Note: the PDK is modified. The flow below ran on IHP SG13G2 with a modified .lib file, in which the cells' delays, pin capacitances and power were randomly rescaled. The results are therefore not those of the original IHP SG13G2. The other PDK files (.lef, .gds, wire RC) are unchanged.

`config.mk`:
```
export PLATFORM = ihp-sg13g2
export DESIGN_NAME = box_plotter
export DESIGN_NICKNAME = d
export VERILOG_FILES = /design/src/rtl/box_plotter.sv
export SDC_FILE = /design/constraint.sdc
export NUM_CORES = 1
export LEC_CHECK = 0
export BUFFER_PORTS_ARGS = -buffer_cell sg13g2_buf_2
export CAP_MARGIN = 25
export CORE_UTILIZATION = 50
export DETAILED_ROUTE_END_ITERATION = 6
export LIB_FILES = /design/modified/sg13g2_stdcell_typ_1p20V_25C.lib
export PLACE_DENSITY = 0.78
export SLEW_MARGIN = 30
export SYNTH_ARGS = -nofsm -noshare
export SYNTH_HDL_FRONTEND = slang
export SYNTH_SLANG_ARGS = --single-unit
```
`constraint.sdc`:
```
create_clock -name clk -period 0.9 [get_ports clk]
set_clock_uncertainty 0.2 [all_clocks]
set_input_delay 0.045 -clock clk [delete_from_list [all_inputs] [get_ports clk]]
set_output_delay 0.045 -clock clk [all_outputs]
set_load 0.05 [all_outputs]
```
`src/rtl/box_plotter.sv`:
```
// box_plotter
//   Takes one box request (top-left x, y, colour) per valid/ready handshake
//   and expands it into a BOX_W x BOX_H row-major run of single-pixel writes
//   for the VGA adapter. Pixels that fall off screen are suppressed, but the
//   scan still steps through them, so every box takes the same number of cycles.
//
//   state  | meaning
//   -------+-----------------------------------------------------------
//   S_IDLE | waiting for a request; in_ready = 1
//   S_DRAW | one pixel per cycle from the latched box; plot when on screen
//   S_DONE | one-cycle done pulse, then back to S_IDLE
//
// Ports
//   clk, reset                 clock; asynchronous active-high reset
//   in_valid / in_ready        request handshake
//   in_x, in_y, in_colour      box top-left corner and colour
//   vga_x, vga_y, vga_colour   pixel to the adapter write port
//   plot                       adapter write enable
//   done                       one-cycle pulse after the last pixel of a box
module box_plotter #(
  parameter int BOX_W    = 3,
  parameter int BOX_H    = 3,
  parameter int SCREEN_W = 160,
  parameter int SCREEN_H = 120
) (
  input  logic       clk,
  input  logic       reset,
  input  logic       in_valid,
  output logic       in_ready,
  input  logic [7:0] in_x,
  input  logic [6:0] in_y,
  input  logic [2:0] in_colour,
  output logic [7:0] vga_x,
  output logic [6:0] vga_y,
  output logic [2:0] vga_colour,
  output logic       plot,
  output logic       done
);

  typedef enum logic [1:0] {
    S_IDLE = 2'd0,
    S_DRAW = 2'd1,
    S_DONE = 2'd2
  } state_t;

  localparam logic [3:0] DX_LAST = 4'(BOX_W - 1);
  localparam logic [3:0] DY_LAST = 4'(BOX_H - 1);

  state_t     state, state_nxt;
  logic [7:0] bx;
  logic [6:0] by;
  logic [2:0] col;
  logic [3:0] dx, dy;
  logic [8:0] sum_x;
  logic [7:0] sum_y;
  logic       accept;
  logic       row_end;
  logic       last_px;
  logic       on_screen;

  // Widened so a box hanging off the right/bottom edge compares correctly
  // instead of wrapping back onto the screen.
  assign sum_x     = {1'b0, bx} + {5'd0, dx};
  assign sum_y     = {1'b0, by} + {4'd0, dy};
  assign on_screen = (sum_x < 9'(SCREEN_W)) && (sum_y < 8'(SCREEN_H));

  assign row_end = (dx == DX_LAST);
  assign last_px = row_end && (dy == DY_LAST);
  assign accept  = in_valid && in_ready;

  always_ff @(posedge clk or posedge reset) begin
    if (reset) begin
      state <= S_IDLE;
    end else begin
      state <= state_nxt;
    end
  end

  always_comb begin
    state_nxt = state;
    case (state)
      S_IDLE:  if (accept) state_nxt = S_DRAW;
      S_DRAW:  if (last_px) state_nxt = S_DONE;
      S_DONE:  state_nxt = S_IDLE;
      default: state_nxt = S_IDLE;
    endcase
  end

  always_comb begin
    plot       = 1'b0;
    done       = 1'b0;
    vga_x      = 8'd0;
    vga_y      = 7'd0;
    vga_colour = 3'd0;
    case (state)
      S_DRAW: begin
        plot       = on_screen;
        vga_x      = sum_x[7:0];
        vga_y      = sum_y[6:0];
        vga_colour = col;
      end
      S_DONE:  done = 1'b1;
      default: ;
    endcase
  end

  // Gated by reset so the handshake is closed while reset is held.
  assign in_ready = (state == S_IDLE) && !reset;

  always_ff @(posedge clk or posedge reset) begin
    if (reset) begin
      bx  <= 8'd0;
      by  <= 7'd0;
      col <= 3'd0;
      dx  <= 4'd0;
      dy  <= 4'd0;
    end else begin
      case (state)
        S_IDLE: begin
          if (accept) begin
            bx  <= in_x;
            by  <= in_y;
            col <= in_colour;
            dx  <= 4'd0;
            dy  <= 4'd0;
          end
        end
        S_DRAW: begin
          if (row_end) begin
            dx <= 4'd0;
            dy <= dy + 4'd1;
          end else begin
            dx <= dx + 4'd1;
          end
        end
        default: ;
      endcase
    end
  end

endmodule

```
`ihp-sg13g2_excerpts/config.mk`:
```
# From ihp-sg13g2/config.mk (excerpt)
# The design's config.mk overrides what is set with ?=.
export DONT_USE_CELLS += \
sg13g2_lgcp_1 \
sg13g2_sighold \
sg13g2_slgcp_1 \
sg13g2_dfrbp_2
export IO_PLACER_V ?= Metal2
export IO_PLACER_H ?= Metal3
export MIN_ROUTING_LAYER    ?= Metal2
export MAX_ROUTING_LAYER    ?= Metal5
```
`ihp-sg13g2_excerpts/tech.lef`:
```
# From ihp-sg13g2/lef/sg13g2_tech.lef (excerpt)
LAYER Metal1
  TYPE ROUTING ;
  DIRECTION HORIZONTAL ;
  PITCH 0.42 ;
  WIDTH 0.16 ;
END Metal1
LAYER Metal2
  TYPE ROUTING ;
  DIRECTION VERTICAL ;
  PITCH 0.48 ;
  WIDTH 0.20 ;
END Metal2
LAYER Metal3
  TYPE ROUTING ;
  DIRECTION HORIZONTAL ;
  PITCH 0.42 ;
  WIDTH 0.20 ;
END Metal3
LAYER Metal4
  TYPE ROUTING ;
  DIRECTION VERTICAL ;
  PITCH 0.48 ;
  WIDTH 0.20 ;
END Metal4
LAYER Metal5
  TYPE ROUTING ;
  DIRECTION HORIZONTAL ;
  PITCH 0.42 ;
  WIDTH 0.20 ;
END Metal5
# From ihp-sg13g2/lef/sg13g2_stdcell.lef (excerpt)
SITE CoreSite
  CLASS CORE ;
  SIZE 0.48 BY 3.78 ;
END CoreSite
```
`ihp-sg13g2_excerpts/setRC.tcl`:
```
# From ihp-sg13g2/setRC.tcl (excerpt)
# kohm/um and pF/um, for estimates until the routed wires are extracted.
set_layer_rc -layer Metal2 -resistance 2.53519E-03 -capacitance 1.69121E-04
set_layer_rc -layer Metal3 -resistance 1.54329E-03 -capacitance 1.82832E-04
set_layer_rc -layer Metal4 -resistance 6.31424E-04 -capacitance 1.66454E-04
set_layer_rc -layer Metal5 -resistance 6.84051E-04 -capacitance 8.57431E-05
set_wire_rc -signal -resistance 2.07259E-03 -capacitance 1.73072E-04
set_wire_rc -clock -resistance 2.48603E-03 -capacitance 1.44812E-04
```
`ihp-sg13g2_excerpts/modified/cells.lib`:
```
/* Modified .lib (not the original IHP SG13G2 values) */
/* Excerpt of the modified library that the flow read. It holds, for a selection of cell families,
   the type with the most total area after synthesis of run 1. It also covers part of the worst
   setup path after layout of run 1. Some of that path's arcs have their delay table, with only the
   index points near the path's slews and loads. Of an arc's conditions, only those that set its
   delay on the path are kept. The other tables are samples, cut to their first index points.
   Everything else is left out. */
/* /design/modified/sg13g2_stdcell_typ_1p20V_25C.lib (modified) */
library (sg13g2_stdcell_typ_1p20V_25C) {
  delay_model : table_lookup;
  capacitive_load_unit (1,pf);
  leakage_power_unit : "1pW";
  time_unit : "1ns";
  voltage_unit : "1V";
  nom_voltage : 1.2;
  power_lut_template (POWER_7x7ds1) {
    variable_1 : input_transition_time;
    variable_2 : total_output_net_capacitance;
  }
  lu_table_template (TIMING_DELAY_7x7ds1) {
    variable_1 : input_net_transition;
    variable_2 : total_output_net_capacitance;
  }
  power_lut_template (passive_POWER_7x1ds1) {
    variable_1 : input_transition_time;
  }
  cell (sg13g2_a21oi_1) {
    area : 9.072;
    cell_leakage_power : 247.27;
    pin (Y) {
      direction : "output";
      function : "!((A1*A2)+B1)";
    }
    pin (A1) {
      direction : "input";
      capacitance : 0.00334545;
      rise_capacitance : 0.00331437;
      fall_capacitance : 0.00337653;
    }
    pin (A2) {
      direction : "input";
      capacitance : 0.00338493;
      rise_capacitance : 0.00343636;
      fall_capacitance : 0.00333351;
    }
    pin (B1) {
      direction : "input";
      capacitance : 0.0031949;
      rise_capacitance : 0.00327317;
      fall_capacitance : 0.00311665;
    }
  }
  cell (sg13g2_a21oi_2) {
    area : 14.5152;
    pin (Y) {
      direction : "output";
      function : "!((A1*A2)+B1)";
      timing () {
        related_pin : "A1";
        timing_sense : negative_unate;
        timing_type : combinational;
        cell_fall (TIMING_DELAY_7x7ds1) {
          index_1 ("0.0186, 0.0966, 0.174");
          index_2 ("0.001, 0.0468");
          values ( \
            "0.0342898, 0.126948", \
            "0.0605377, 0.166877", \
            "0.076632, 0.201865" \
          );
        }
      }
    }
    pin (A1) {
      direction : "input";
      capacitance : 0.00645247;
      rise_capacitance : 0.0063915;
      fall_capacitance : 0.00651344;
    }
    pin (A2) {
      direction : "input";
      capacitance : 0.00674911;
      rise_capacitance : 0.00685021;
      fall_capacitance : 0.00664801;
    }
    pin (B1) {
      direction : "input";
      capacitance : 0.00626052;
      rise_capacitance : 0.00641763;
      fall_capacitance : 0.0061034;
    }
  }
  cell (sg13g2_a22oi_1) {
    area : 10.8486;
    pin (Y) {
      direction : "output";
      function : "!((A1*A2)+(B1*B2))";
      timing () {
        related_pin : "A2";
        timing_sense : negative_unate;
        timing_type : combinational;
        when : "(A1 * B1)";
        cell_rise (TIMING_DELAY_7x7ds1) {
          index_1 ("0.0186, 0.0966");
          index_2 ("0.001, 0.0234, 0.039");
          values ( \
            "0.0583218, 0.182561, 0.26756", \
            "0.0868653, 0.214653, 0.300177" \
          );
        }
      }
    }
    pin (A1) {
      direction : "input";
      capacitance : 0.00344501;
      rise_capacitance : 0.00341943;
      fall_capacitance : 0.00347058;
    }
    pin (A2) {
      direction : "input";
      capacitance : 0.00343622;
      rise_capacitance : 0.00349324;
      fall_capacitance : 0.00337921;
    }
    pin (B1) {
      direction : "input";
      capacitance : 0.00337204;
      rise_capacitance : 0.00352431;
      fall_capacitance : 0.00321978;
    }
    pin (B2) {
      direction : "input";
      capacitance : 0.00334708;
      rise_capacitance : 0.00341746;
      fall_capacitance : 0.00327672;
    }
  }
  cell (sg13g2_and2_1) {
    area : 9.072;
    cell_leakage_power : 382.556;
    pin (X) {
      direction : "output";
      function : "(A*B)";
      timing () {
        related_pin : "A";
        timing_sense : positive_unate;
        timing_type : combinational;
        cell_rise (TIMING_DELAY_7x7ds1) {
          index_1 ("0.0186, 0.0966, 0.174");
          index_2 ("0.001, 0.0234");
          values ( \
            "0.053038, 0.108066", \
            "0.0787898, 0.134596", \
            "0.0956888, 0.152156" \
          );
        }
      }
    }
    pin (A) {
      direction : "input";
      capacitance : 0.0019832;
      rise_capacitance : 0.00198461;
      fall_capacitance : 0.00198178;
    }
    pin (B) {
      direction : "input";
      capacitance : 0.00197817;
      rise_capacitance : 0.00201981;
      fall_capacitance : 0.00193654;
    }
  }
  cell (sg13g2_buf_8) {
    area : 23.5872;
    cell_leakage_power : 1025.18;
    pin (X) {
      direction : "output";
      function : "A";
      timing () {
        related_pin : "A";
        timing_sense : positive_unate;
        timing_type : combinational;
        cell_fall (TIMING_DELAY_7x7ds1) {
          index_1 ("0.0186, 0.0966, 0.174");
          index_2 ("0.001, 0.1872, 0.312");
          values ( \
            "0.0371941, 0.0758646, 0.0969382", \
            "0.0591168, 0.0985011, 0.11961", \
            "0.0737128, 0.114374, 0.135492" \
          );
        }
      }
    }
    pin (A) {
      direction : "input";
      capacitance : 0.00788052;
      rise_capacitance : 0.00801214;
      fall_capacitance : 0.0077489;
    }
  }
  cell (sg13g2_dfrbpq_1) {
    area : 48.9888;
    cell_leakage_power : 842.351;
    pin (Q) {
      direction : "output";
      function : "IQ";
    }
    pin (CLK) {
      direction : "input";
      capacitance : 0.00271429;
      rise_capacitance : 0.00290996;
      fall_capacitance : 0.002486;
      internal_power () {
        rise_power (passive_POWER_7x1ds1) {
          index_1 ("0.0186, 0.0966");
          values ( \
            "0.00806416, 0.00778216" \
          );
        }
      }
    }
    pin (D) {
      direction : "input";
      capacitance : 0.00139123;
      rise_capacitance : 0.00138134;
      fall_capacitance : 0.00140113;
    }
    pin (RESET_B) {
      direction : "input";
      capacitance : 0.00498493;
      rise_capacitance : 0.00499466;
      fall_capacitance : 0.00497681;
    }
    ff (IQ,IQN) {
      clear : "RESET_B'";
      clocked_on : "CLK";
      next_state : "D";
    }
  }
  cell (sg13g2_dfrbpq_2) {
    area : 50.8032;
    pin (Q) {
      direction : "output";
      function : "IQ";
      timing () {
        related_pin : "CLK";
        timing_sense : non_unate;
        timing_type : rising_edge;
        cell_fall (TIMING_DELAY_7x7ds1) {
          index_1 ("0.0186, 0.0966");
          index_2 ("0.001, 0.0468");
          values ( \
            "0.0884019, 0.12146", \
            "0.108318, 0.141337" \
          );
        }
      }
    }
    pin (CLK) {
      direction : "input";
      capacitance : 0.00272348;
      rise_capacitance : 0.00291949;
      fall_capacitance : 0.0024948;
    }
    pin (D) {
      direction : "input";
      capacitance : 0.00139481;
      rise_capacitance : 0.00138506;
      fall_capacitance : 0.00140458;
    }
    pin (RESET_B) {
      direction : "input";
      capacitance : 0.00502811;
      rise_capacitance : 0.00503826;
      fall_capacitance : 0.00501965;
    }
    ff (IQ,IQN) {
      clear : "RESET_B'";
      clocked_on : "CLK";
      next_state : "D";
    }
  }
  cell (sg13g2_inv_1) {
    area : 5.4432;
    cell_leakage_power : 173.259;
    pin (Y) {
      direction : "output";
      function : "!(A)";
      timing () {
        related_pin : "A";
        timing_sense : negative_unate;
        timing_type : combinational;
        cell_rise (TIMING_DELAY_7x7ds1) {
          index_1 ("0.0186, 0.0966, 0.174");
          index_2 ("0.001, 0.0234, 0.039");
          values ( \
            "0.0127501, 0.0526361, 0.0794449", \
            "0.0246967, 0.078975, 0.106852", \
            "0.0306648, 0.0998386, 0.130967" \
          );
        }
      }
    }
    pin (A) {
      direction : "input";
      capacitance : 0.00266673;
      rise_capacitance : 0.00271486;
      fall_capacitance : 0.00261861;
    }
  }
  cell (sg13g2_mux2_1) {
    area : 18.144;
    cell_leakage_power : 694.676;
    pin (X) {
      direction : "output";
      function : "(!S*A0)+(S*A1)";
      internal_power () {
        related_pin : "S";
        rise_power (POWER_7x7ds1) {
          index_1 ("0.0186, 0.0966, 0.174");
          index_2 ("0.001, 0.0234, 0.039");
          values ( \
            "0.00744295, 0.00775504, 0.00777759", \
            "0.00736805, 0.00766432, 0.00771221", \
            "0.00734247, 0.00758068, 0.00763119" \
          );
        }
      }
    }
    pin (A0) {
      direction : "input";
      capacitance : 0.00275274;
      rise_capacitance : 0.00279478;
      fall_capacitance : 0.0027107;
    }
    pin (A1) {
      direction : "input";
      capacitance : 0.00285576;
      rise_capacitance : 0.00289763;
      fall_capacitance : 0.0028139;
    }
    pin (S) {
      direction : "input";
      capacitance : 0.00499981;
      rise_capacitance : 0.00504562;
      fall_capacitance : 0.00495399;
    }
  }
  cell (sg13g2_mux2_2) {
    area : 19.9584;
    pin (X) {
      direction : "output";
      function : "(!S*A0)+(S*A1)";
      timing () {
        related_pin : "S";
        timing_sense : negative_unate;
        timing_type : combinational;
        when : "(A0 * !A1)";
        cell_fall (TIMING_DELAY_7x7ds1) {
          index_1 ("0.0186, 0.0966, 0.174");
          index_2 ("0.001, 0.0468, 0.078");
          values ( \
            "0.126368, 0.188458, 0.218506", \
            "0.15272, 0.215009, 0.244902", \
            "0.169553, 0.231688, 0.261714" \
          );
        }
      }
    }
    pin (A0) {
      direction : "input";
      capacitance : 0.00274436;
      rise_capacitance : 0.00278343;
      fall_capacitance : 0.00270527;
    }
    pin (A1) {
      direction : "input";
      capacitance : 0.00284652;
      rise_capacitance : 0.00288573;
      fall_capacitance : 0.0028073;
    }
    pin (S) {
      direction : "input";
      capacitance : 0.00499176;
      rise_capacitance : 0.00503771;
      fall_capacitance : 0.00494579;
    }
  }
  cell (sg13g2_nand2_1) {
    area : 7.2576;
    cell_leakage_power : 213.676;
    pin (Y) {
      direction : "output";
      function : "!(A*B)";
      timing () {
        related_pin : "A";
        timing_sense : negative_unate;
        timing_type : combinational;
        cell_rise (TIMING_DELAY_7x7ds1) {
          index_1 ("0.0186, 0.0966, 0.174");
          index_2 ("0.001, 0.0234, 0.039");
          values ( \
            "0.0181744, 0.0694882, 0.104077", \
            "0.0349645, 0.10361, 0.139433", \
            "0.0433434, 0.130646, 0.170747" \
          );
        }
      }
    }
    pin (A) {
      direction : "input";
      capacitance : 0.0034054;
      rise_capacitance : 0.00345462;
      fall_capacitance : 0.00335618;
    }
    pin (B) {
      direction : "input";
      capacitance : 0.00351418;
      rise_capacitance : 0.00365332;
      fall_capacitance : 0.00337504;
    }
  }
  cell (sg13g2_nor2_1) {
    area : 7.2576;
    cell_leakage_power : 142.628;
    pin (Y) {
      direction : "output";
      function : "!(A+B)";
      timing () {
        related_pin : "A";
        timing_sense : negative_unate;
        timing_type : combinational;
        cell_rise (TIMING_DELAY_7x7ds1) {
          index_1 ("0.0186, 0.0966");
          index_2 ("0.001, 0.0234, 0.039");
          values ( \
            "0.0348168, 0.143521, 0.218038", \
            "0.0544568, 0.169353, 0.24412" \
          );
        }
      }
    }
    pin (A) {
      direction : "input";
      capacitance : 0.00304068;
      rise_capacitance : 0.00301218;
      fall_capacitance : 0.00306918;
    }
    pin (B) {
      direction : "input";
      capacitance : 0.00291906;
      rise_capacitance : 0.00299277;
      fall_capacitance : 0.00284534;
    }
  }
  cell (sg13g2_o21ai_1) {
    area : 9.072;
    cell_leakage_power : 307.735;
    pin (Y) {
      direction : "output";
      function : "!((A1+A2)*B1)";
      timing () {
        related_pin : "A1";
        timing_sense : negative_unate;
        timing_type : combinational;
        cell_rise (TIMING_DELAY_7x7ds1) {
          index_1 ("0.0186, 0.0966, 0.174");
          index_2 ("0.001, 0.0234");
          values ( \
            "0.0528048, 0.176665", \
            "0.0753252, 0.202265", \
            "0.0899684, 0.224174" \
          );
        }
      }
    }
    pin (A1) {
      direction : "input";
      capacitance : 0.00259609;
      rise_capacitance : 0.00266742;
      fall_capacitance : 0.00252477;
    }
    pin (A2) {
      direction : "input";
      capacitance : 0.00257226;
      rise_capacitance : 0.00271621;
      fall_capacitance : 0.00242832;
    }
    pin (B1) {
      direction : "input";
      capacitance : 0.00247142;
      rise_capacitance : 0.00254071;
      fall_capacitance : 0.00240212;
    }
  }
  cell (sg13g2_or3_1) {
    area : 12.7008;
    cell_leakage_power : 303.588;
    pin (X) {
      direction : "output";
      function : "(A+B+C)";
      timing () {
        related_pin : "B";
        timing_sense : positive_unate;
        timing_type : combinational;
        cell_rise (TIMING_DELAY_7x7ds1) {
          index_1 ("0.0966, 0.174, 0.3294");
          index_2 ("0.001, 0.0234");
          values ( \
            "0.0766422, 0.127818", \
            "0.0961598, 0.148308", \
            "0.124531, 0.178453" \
          );
        }
      }
    }
    pin (A) {
      direction : "input";
      capacitance : 0.00215321;
      rise_capacitance : 0.00216199;
      fall_capacitance : 0.00214444;
    }
    pin (B) {
      direction : "input";
      capacitance : 0.00209793;
      rise_capacitance : 0.00212844;
      fall_capacitance : 0.00206743;
    }
    pin (C) {
      direction : "input";
      capacitance : 0.00199456;
      rise_capacitance : 0.00207449;
      fall_capacitance : 0.00191463;
    }
  }
  cell (sg13g2_xnor2_1) {
    area : 14.5152;
    cell_leakage_power : 362.267;
    pin (Y) {
      direction : "output";
      function : "!(A^B)";
      timing () {
        related_pin : "A";
        timing_sense : non_unate;
        timing_type : combinational;
        cell_rise (TIMING_DELAY_7x7ds1) {
          index_1 ("0.0186, 0.0966");
          index_2 ("0.001, 0.0234, 0.039");
          values ( \
            "0.0293739, 0.100664, 0.149227", \
            "0.0442464, 0.118035, 0.166795" \
          );
        }
      }
      internal_power () {
        related_pin : "B";
        rise_power (POWER_7x7ds1) {
          index_1 ("0.0186, 0.0966");
          index_2 ("0.001, 0.0234, 0.039");
          values ( \
            "0.00970469, 0.00966435, 0.00944418", \
            "0.00929331, 0.00948565, 0.00943891" \
          );
        }
      }
    }
    pin (A) {
      direction : "input";
      capacitance : 0.00517205;
      rise_capacitance : 0.00520258;
      fall_capacitance : 0.00514151;
    }
    pin (B) {
      direction : "input";
      capacitance : 0.00468125;
      rise_capacitance : 0.00470084;
      fall_capacitance : 0.00466165;
    }
  }
}
```
(results with the modified .lib)
Use of the excerpt's cells after synthesis of run 1
instances and area
  cell                           count  area of all instances (µm²)
  dfrbpq_1                       28     1371.7
  mux2_1                         16     290.3
  xnor2_1                        16     232.2
  nor2_1                         24     174.2
  a21oi_1                        15     136.1
  nand2_1                        16     116.1
  o21ai_1                        9      81.6
  and2_1                         8      72.6
  buf_8                          3      70.8
  or3_1                          3      38.1
  inv_1                          6      32.7
  a21oi_2                        2      29.0
  a22oi_1                        2      21.7
  types not in the excerpt (16)  44     506.2
  total                          192    3173.3

Cell delays on the worst setup path of the routed design of run 1
Extracted parasitics: loads include the wires, and delays are computed at the effective capacitance, not at the whole load.

launch
  kind = reg2out
  clock arrival at the launching flip-flop = 0.1083 ns

arc by arc
  cell      arc     edges       wire delay to the input (ns)  slew at the input (ns)  load (pF)  cell delay (ns)  output arrival (ns)
  dfrbpq_2  CLK->Q  rise->fall  0.0000                        0.0296                  0.0099     0.0976           0.2060
  a22oi_1   A2->Y   fall->rise  0.0000                        0.0153                  0.0080     0.0962           0.3022
  or3_1     B->X    rise->rise  0.0000                        0.0978                  0.0228     0.1265           0.4287
  a21oi_2   A1->Y   rise->fall  0.0004                        0.0762                  0.0076     0.0684           0.4975
  o21ai_1   A1->Y   fall->rise  0.0000                        0.0476                  0.0118     0.1212           0.6188
  mux2_2    S->X    rise->fall  0.0002                        0.1170                  0.0140     0.1747           0.7937
  buf_8     A->X    fall->fall  0.0003                        0.0404                  0.0530     0.0539           0.8479

end of the path
  arrival time = 0.8485 ns
  required time = 0.6550 ns
  path slack = -0.1935 ns

(results with the modified .lib)
==> run_results.csv, run 1 <==
group,metric,value,unit
run_status,status,"finished, violations left",
run_status,violations,"negative setup slack",
finish,design_area,4710,sq um
critical_path,critPathKind,"reg -> out",
critical_path,required,650,ps
finish,areaGrowthSynthToFinish,48.3,%
logic_synthesis,synth_comb_area_leader,"simple AND/OR/NAND/NOR gates",
detailed_routing,wl_metal2,4220,microns
sta,setup_violations,11,
floorplan,core,5990,sq um
logic_synthesis,syn_area,3170,sq um
floorplan,rows,20,
worst_hold_path,hold-path-endpoint,"bx[6]",
critical_path,crit_path_end_kind,"output port",
global_route,grt_pass1_wl,11600,microns
floorplan,tapCellCount,0,
floorplan,die_x,115,microns
detailed_routing,drt_wl_total,7560,microns
floorplan,dieHeight,115,microns
logic_synthesis,synthMuxAreaShare,9.15,%
worst_hold_path,worstHoldStart,"bx[6]",
clock_tree,cts_tree,"built",
detailed_routing,drc_errors,0,
critical_path,timing.rr.start,"dx[0]",
placement,finalWeightedCongestion,0.501,
clock_tree,cts.htree.levels,2,
logic_synthesis,ys_top_cells_by_area,"dfrbpq_1 43%, mux2_1 9.1%, xnor2_1 7.3%",
critical_path,r2r_cells,7,
finish,diodes,0,
logic_synthesis,synth-seq-area-share,43.2,%
floorplan,start_util,53.0,%
sta,hold_viol,0,
sta,rsz0062_at_grt,"yes",
sta,min_period,1090,ps
logic_synthesis,syn_area_per_cell,16.5,sq um
clock_tree,cts.reportedPaths.clkPinSlew,30,ps
detailed_routing,routed-via-count,1786,
floorplan,dieArea,13100,sq um
finish,final_util,78.6,%
global_route,grt_overflow,0,
detailed_routing,via_per_inst,5.63,
clock_tree,cts-buffers-inserted,5,
sta,drv_slew,0,
global_route,antenna_found_initial,0,
logic_synthesis,synth_top_area_cell,"dfrbpq_1",
floorplan,pin_count,42,
sta,hold_slack,9.67,ps
global_route,first_global_vias,1829,
sta,fmax,915,MHz
placement,dp_hpwl,4850,microns
placement,io_buffers,41,
logic_synthesis,synthCells,192,
logic_synthesis,synth-xor-area-share,9.15,%
critical_path,path_max_fanout,3,
finish,drive_gt1_share,34.1,%
critical_path,worst_setup_path_start_kind,"register",
logic_synthesis,synth_compound_area_share,8.46,%
critical_path,rr_endpoint,"dy[1]",
logic_synthesis,synth_cell_types,29,
clock_tree,clock_latency,110,ps
finish,fin_nets,338,
worst_hold_path,min_path_cells,1,
detailed_routing,wl_per_cell,23.8,microns
sta,drv_fanout,0,
job,maxCapViolations,0,
global_route,grt_max_degree,9,
detailed_routing,first_pass_iters,4,
logic_synthesis,yosysTopAreaCellShare,43.2,%
sta,fin_ws,-193,ps
logic_synthesis,synth_seq_cells,28,
logic_synthesis,yosys_warnings,1,
global_route,grt_usage,7.91,%
sta,worst_slew_pin_slew,180,ps
logic_synthesis,yosys.area_share.simple,23.7,%
detailed_routing,wl_metal3,2790,microns
clock_tree,cts_buffer_depth,2,
critical_path,reg2reg_setup_slack,10,ps
sta,slew_headroom,92.8,%
critical_path,crit_arrival,850,ps
detailed_routing,wl_metal4,547,microns
logic_synthesis,synth_fp_nets,213,
placement,placed_area,3870,sq um
finish,n_fill_cell,205,
clock_tree,cts.sinks,28,
clock_tree,cts_root_buf,"buf_4",
detailed_routing,ant_nets,0,
worst_hold_path,hold_class,"reg -> reg",
detailed_routing,drtIter0Drc,139,
sta,fin_crit_sh,121,%
-- synth_stat cells --
| library cell | instances |
|---|---|
| a21oi_1 | 15 |
| a21oi_2 | 2 |
| a22oi_1 | 2 |
| and2_1 | 8 |
| and3_1 | 1 |
| buf_1 | 6 |
| buf_16 | 1 |
| buf_2 | 1 |
| buf_8 | 3 |
| dfrbpq_1 | 28 |
| inv_1 | 6 |
| mux2_1 | 16 |
| nand2_1 | 16 |
| nand2b_1 | 3 |
| nand3_1 | 6 |
| nand4_1 | 4 |
| nor2_1 | 24 |
| nor2b_1 | 2 |
| nor3_1 | 5 |
| nor3_2 | 1 |
| nor4_1 | 5 |
| nor4_2 | 2 |
| o21ai_1 | 9 |
| or2_1 | 1 |
| or2_2 | 1 |
| or3_1 | 3 |
| or4_1 | 1 |
| xnor2_1 | 16 |
| xor2_1 | 4 |
-- logic make-up after synthesis --
logic type      Yosys count
flops                    28
simple gates             83
mux                      16
buf+inv                  17
xor+xnor                 20
compound gates           28
-- layer usage --
layer	share of wire (%)	track usage [%]	vias up
Metal1	-	-	928
Metal3	37	10.8	93
Metal2	56	22.1	765
Metal5	0	0	-
Metal4	7.2	0.110	0
-- worst max-delay path, cell delays in order (launching register included) --
cell and delay [ps]:
dfrbpq_2 100, a22oi_1 100, or3_1 130, a21oi_2 70, o21ai_1 120, mux2_2 170, buf_8 50
-- metrics by stage --
| step | TNS, ps | instances | setup WS, ps |
|---|---|---|---|
| global route | -1930 | 317 | -257 |
| global placement | -220 | 274 | -54.4 |
| CTS | -1120 | 311 | -188 |
| finish | -1270 | 317 | -193 |
| floorplan | -1000 | 192 | -181 |
| detailed placement | -353 | 274 | -77.5 |
-- cells in the final DEF, fill, tap and decap left out, types with 2 or more instances in the layout --
| master | instances |
|---|---|
| buf_1 | 46 |
| a21oi_2 | 8 |
| nor4_2 | 5 |
| nor2_2 | 8 |
| or3_1 | 3 |
| and2_2 | 2 |
| nor2b_1 | 2 |
| xor2_1 | 4 |
| nor4_1 | 2 |
| nand2_2 | 6 |
| nor3_1 | 2 |
| buf_8 | 11 |
| a22oi_1 | 2 |
| xnor2_1 | 16 |
| nand2_1 | 10 |
| dfrbpq_2 | 5 |
| nand2b_2 | 2 |
| a21oi_1 | 9 |
| nand4_1 | 4 |
| dlygate4sd3_1 | 24 |
| buf_2 | 45 |
| dfrbpq_1 | 23 |
| and2_1 | 6 |
| inv_1 | 6 |
| buf_4 | 10 |
| o21ai_1 | 9 |
| mux2_1 | 15 |
| nor3_2 | 4 |
| nand3_1 | 6 |
| nor2_1 | 16 |
-- sequential cells by signal (all words and copies together), names as in the netlist --
signal / count
state: 2
dx: 4
dy: 4
by: 7
col: 3
bx: 8
-- how the worst max path moves through the flow --
stage                from       end  slack [ps]  depth (start not counted)
floorplan           dx[0]      plot        -180                          6
global placement    bx[1]  vga_x[7]         -50                          8
detailed placement  dx[1]  vga_x[7]         -80                          8
CTS                 by[0]  vga_y[6]        -190                          6
global route        by[1]  vga_y[6]        -260                          6
finish              by[1]  vga_y[6]        -190                          6
-- repair_timing --
action                     in CTS  in global routing
setup buffers                  21                 10
hold endpoints to repair       25                  0
hold buffers                   24                  0
cloned                          0                  0
pin swaps                      17                 15
gates resized for setup        33                 19
setup endpoints to repair      13                 37
-- final cells by class --
| type | instances | area [sq um] | share of cell area, % |
|---|---|---|---|
| Clock buffer | 7 | 87.1 | 1.85 |
| Inverter | 6 | 32.7 | 0.694 |
| Multi-Input combinational cell | 147 | 1750 | 37.3 |
| Sequential cell | 28 | 1380 | 29.3 |
| Timing Repair Buffer | 129 | 1450 | 30.8 |
Power of run 1 is not shown: default switching activity piles up to over one toggle a cycle in this logic, so the estimate is an artifact.
==> run 2, diff against run 1 <==
GPL_TIMING_DRIVEN = 0   (was unset)
(results with the modified .lib)
==> run 2 against run 1 <==
  * The flow finishes with violations (negative hold slack, negative setup slack)
  * Via count fell by 3.1%
  * Register-to-register slack got worse by 90 ps
  * First-iteration DRC count shrank 17%
  * Sequential cell count did not move
  * Hold slack worse by 14 ps
  * Global-route usage is 0.26 points lower
  * Non-clock buffer count fell by 19
  * Sequential share of layout area is 0.46 points lower
  * Utilization grew 1.6 points
  * Wire length down 1.1%
  * Clock-buffer cell count did not move
  * Highest routed layer unchanged
==> run_results.csv, run 2 (synthesized netlist as in run 1, its figures left out) <==
group,metric,value,unit
run_status,status,"finished, violations left",
run_status,violations,"negative hold slack, negative setup slack",
sta,rsz0062_at_grt,"yes",
detailed_routing,drc_errors,0,
clock_tree,clock_latency,110,ps
critical_path,crit_path_cell_trace,"a22oi_1, buf_4, buf_2, nor4_2, nor4_2, buf_2, or3_1, a21oi_2, buf_8",
clock_tree,cts.htree.levels,2,
finish,design_area,4800,sq um
finish,largest_reg_flops,8,
sta,hold_slack,-3.90,ps
critical_path,crit_arrival,860,ps
sta,drv_slew,0,
detailed_routing,drtIter0Drc,116,
critical_path,critPathKind,"reg -> out",
floorplan,tapCellCount,0,
placement,io_buffers,41,
clock_tree,cts_root_buf,"buf_4",
floorplan,core,5990,sq um
global_route,grt_busiest_layer,"Metal2",
clock_tree,cts.sinks,28,
global_route,grt_overflow,0,
detailed_routing,wl_metal3,3040,microns
placement,placed_area,3790,sq um
placement,dp.cells,244,
critical_path,required,650,ps
floorplan,die_x,115,microns
global_route,grt_usage,7.64,%
global_route,gr-usage-metal3,11.3,%
placement,finalWeightedCongestion,0.504,
critical_path,worst_path_max_delay_cell,"dfrbpq_1",
detailed_routing,wl_metal4,325,microns
sta,hold_viol,1,
sta,worst_slew_pin_slew,245,ps
sta,fin_ws,-202,ps
detailed_routing,first_pass_iters,4,
floorplan,dieHeight,115,microns
detailed_routing,routed-via-count,1731,
clock_tree,cts-buffers-inserted,5,
finish,stdcell_count,298,
finish,areaGrowthSynthToFinish,51.3,%
detailed_routing,ant_nets,0,
global_route,grt_max_degree,9,
finish,fin_nets,319,
critical_path,crit_family,"simple AND/OR/NAND/NOR gates",
critical_path,crit_path_end_kind,"output port",
critical_path,worst-path-buf-inv,4,
global_route,metal4_usage,0,%
clock_tree,cts_buffer_depth,2,
critical_path,critPathMaxStageDelay,130,ps
global_route,first_global_vias,1691,
floorplan,pin_count,42,
sta,min_period,1100,ps
floorplan,start_util,53.0,%
floorplan,rows,20,
sta,setup_violations,17,
finish,final_common_cell,"buf_2",
detailed_routing,drt_wl_total,7480,microns
finish,mostFrequentLayoutCells,"35 x buf_2, 26 x buf_1, 23 x dlygate4sd3_1",
finish,top_regs,"bx (8), by (7)",
global_route,antenna_found_initial,0,
critical_path,worst_setup_path_start_kind,"register",
finish,largest-register,"bx",
placement,dp_hpwl,4620,microns
sta,slew_headroom,90.2,%
finish,final_util,80.2,%
clock_tree,cts_tree,"built",
sta,fin_crit_sh,122,%
sta,drv_fanout,0,
finish,drive_gt1_share,38.6,%
clock_tree,cts.reportedPaths.clkPinSlew,30,ps
detailed_routing,wl_metal2,4110,microns
floorplan,dieArea,13100,sq um
detailed_routing,wl_per_cell,25.1,microns
sta,fmax,907,MHz
detailed_routing,via_per_inst,5.81,
global_route,grt_pass1_wl,11000,microns
finish,diodes,0,
worst_hold_path,hold_class,"reg -> reg",
critical_path,path_max_fanout,7,
job,maxCapViolations,0,
global_route,grt_util_metal2,20.4,%
-- run 2: cell count changes in the layout (fill, tap and decap cells not counted), sizes merged --
| cell | delta |
|---|---|
| dlygate4sd3 | -1 |
| buf | -18 |
-- run 2: repair_timing --
item	CTS	global route
pin swaps	24	17
setup endpoints to repair	27	33
setup buffers	15	19
endpoints found under the hold margin	33	0
gates resized for setup	48	30
hold buffers	23	0
-- run 2: metal layers --
layer   part of all wire [%]  vias up
Metal1                     -      897
Metal2                    55      790
Metal3                    41       44
Metal4                   4.3        0
Metal5                     0        -
-- run 2: through the flow --
step	worst slack, ps	TNS (ps)
after global routing	-252	-2670
final	-202	-1780
after detailed placement	-212	-2270
after CTS	-200	-2050
after global placement	-187	-942
after floorplan	-181	-1000
-- run 2: worst reg2reg max path, delay by kind of cell (launching register included) --
kind                   cells  stage delay (ps)
AND/OR/NAND/NOR            4              310
buffers and inverters      5              250
flip-flops                 1              100
XOR/XNOR                   1               60
-- run 2: area by class of cell --
cell class	count	area, sq um
inverter	6	32.7
buffer	8	187
multi-input combinational	147	1760
timing repair buffer	102	1350
sequential	28	1390
fill	230	1190
clock buffer	7	87.1
-- run 2: path summary, 6_finish.rpt --
kind | start | to | slack, ps | cells past startpoint
min in group asynchronous | reset | dx[0] | 210 | 4
hold reg to reg | col[2] | col[2] | -4 | 1
setup reg to reg | dx[1] | dy[2] | -80 | 10
setup / recovery | bx[1] | vga_x[6] | -200 | 9
max in group asynchronous | reset | col[0] | 100 | 5
hold / removal | col[2] | col[2] | -4 | 1
Power of run 2 is left out for the same reason.
==> run 3, diff against run 2 <==
PLACE_DENSITY = 0.75   (was 0.78)
SKIP_CTS_REPAIR_TIMING = 1   (was unset)
clock period = 1.4 ns   (was 0.9 ns; I/O delays follow)
(results with the modified .lib)
==> run 3 against run 2 <==
  * Clock-buffer cell count down 2
  * Die area unchanged
  * Via count down 9.6%
  * The run ends with negative hold slack unresolved
  * Wire length down 14%
  * Design area down 16%
  * Global-route usage down 0.93 points
  * Utilization down 13 points
  * First-iteration DRC count down 3.4%
  * Sequential share of layout area up 5.2 points
==> run_results.csv, run 3 (synthesized netlist as in run 1, its figures left out) <==
group,metric,value,unit
placement,finalWeightedCongestion,0.486,
placement,dp_hpwl,4850,microns
sta,fmax,773,MHz
critical_path,crit_path_cell_trace,"buf_16, buf_1, a22oi_1, nor4_1, nor4_2, buf_2, or3_1, a21oi_1, buf_2",
global_route,grt_pass1_wl,9470,microns
critical_path,crit_arrival,1020,ps
floorplan,dieArea,13100,sq um
clock_tree,clock_latency,110,ps
global_route,grt_usage,6.71,%
floorplan,rows,20,
sta,hold_viol,2,
detailed_routing,first_pass_iters,4,
finish,final_util,67.2,%
floorplan,pin_count,42,
floorplan,core,5990,sq um
critical_path,crit_top_cell,"buf_2",
sta,drv_fanout,0,
detailed_routing,drc_errors,0,
sta,rsz0062_at_grt,"no",
global_route,first_global_vias,1482,
sta,min_period,1290,ps
detailed_routing,drt_wl_total,6440,microns
clock_tree,cts_tree,"built",
critical_path,reg2reg_setup_slack,380,ps
detailed_routing,wl_per_cell,23.8,microns
finish,mostFrequentLayoutCells,"43 x buf_2, 28 x dfrbpq_1, 24 x nor2_1",
critical_path,worst_path_max_delay_cell,"nor4_1",
detailed_routing,wl_metal3,2470,microns
finish,drive_gt1_share,21.5,%
critical_path,timing.rr.start,"state[0]",
finish,top_regs,"bx (8), by (7)",
detailed_routing,topRoutingLayerUsed,"Metal4",
detailed_routing,wl_metal2,3850,microns
worst_hold_path,min_path_cells,1,
detailed_routing,drtIter0Drc,112,
clock_tree,cts_buffer_depth,2,
sta,slew_headroom,92.1,%
detailed_routing,wl_metal4,118,microns
finish,final_common_cell,"buf_2",
job,maxCapViolations,0,
finish,largest_reg_flops,8,
critical_path,crit_family,"simple AND/OR/NAND/NOR gates",
placement,io_buffers,41,
floorplan,start_util,53.0,%
detailed_routing,via_per_inst,5.79,
global_route,grt_overflow,0,
global_route,antenna_found_initial,0,
run_status,status,"finished, violations left",
clock_tree,cts_root_buf,"buf_4",
critical_path,worst-path-buf-inv,4,
critical_path,critPathKind,"reg -> out",
detailed_routing,ant_nets,0,
sta,tns,0,ps
critical_path,worst_setup_path_start_kind,"register",
global_route,grt_max_degree,9,
finish,largest-register,"bx",
critical_path,rr_endpoint,"col[1]",
clock_tree,cts-buffers-inserted,5,
worst_hold_path,worstHoldStart,"col[0]",
sta,drv_slew,0,
worst_hold_path,hold_class,"reg -> reg",
sta,setup_violations,0,
floorplan,tapCellCount,0,
finish,areaGrowthSynthToFinish,26.8,%
clock_tree,cts.sinks,28,
critical_path,crit_path_end_kind,"output port",
clock_tree,cts.htree.levels,2,
critical_path,path_max_fanout,8,
finish,diodes,0,
floorplan,dieHeight,115,microns
sta,hold_slack,-10.2,ps
critical_path,critPathMaxStageDelay,180,ps
critical_path,r2r_cells,5,
run_status,violations,"negative hold slack",
detailed_routing,routed-via-count,1564,
critical_path,required,1130,ps
floorplan,die_x,115,microns
worst_hold_path,hold-path-endpoint,"col[0]",
finish,fin_nets,293,
sta,fin_crit_sh,92.5,%
clock_tree,cts.reportedPaths.clkPinSlew,30,ps
sta,worst_slew_pin_slew,199,ps
## run 3: metrics by stage
stage          setup slack (ps)  hold WS, ps  std cells  area (sq um)
6_report                    106        -10.2        270          4020
3_3_place_gp                280        -29.7        233          3550
3_5_place_dp                199        -28.9        245          3630
5_1_grt                    25.3         2.23        270          4020
4_1_cts                    66.6         -145        250          3710
2_1_floorplan               127        -68.5        192          3170
## run 3: routing by layer
layer	vias to the layer above	global-route usage (%)
Metal2	688	18.4
Metal3	41	9.51
Metal5	-	0
Metal1	835	-
Metal4	0	0
## run 3: final cells by class
type / instances / area [sq um]
Buffer: 11 / 169
Clock buffer: 5 / 72.6
Fill cell: 306 / 1960
Inverter: 6 / 32.7
Multi-Input combinational cell: 147 / 1600
Sequential cell: 28 / 1370
Timing Repair Buffer: 73 / 778
## run 3: how the worst max path moves through the flow
stage / start / end / cells past startpoint
global placement: dx[0] / vga_x[4] / 7
CTS: dx[0] / plot / 8
floorplan: state[1] / by[4] / 4
finish: dx[0] / vga_x[6] / 9
global route: dx[0] / vga_x[7] / 9
detailed placement: dx[0] / vga_x[7] / 8
Power of run 3 is left out for the same reason.
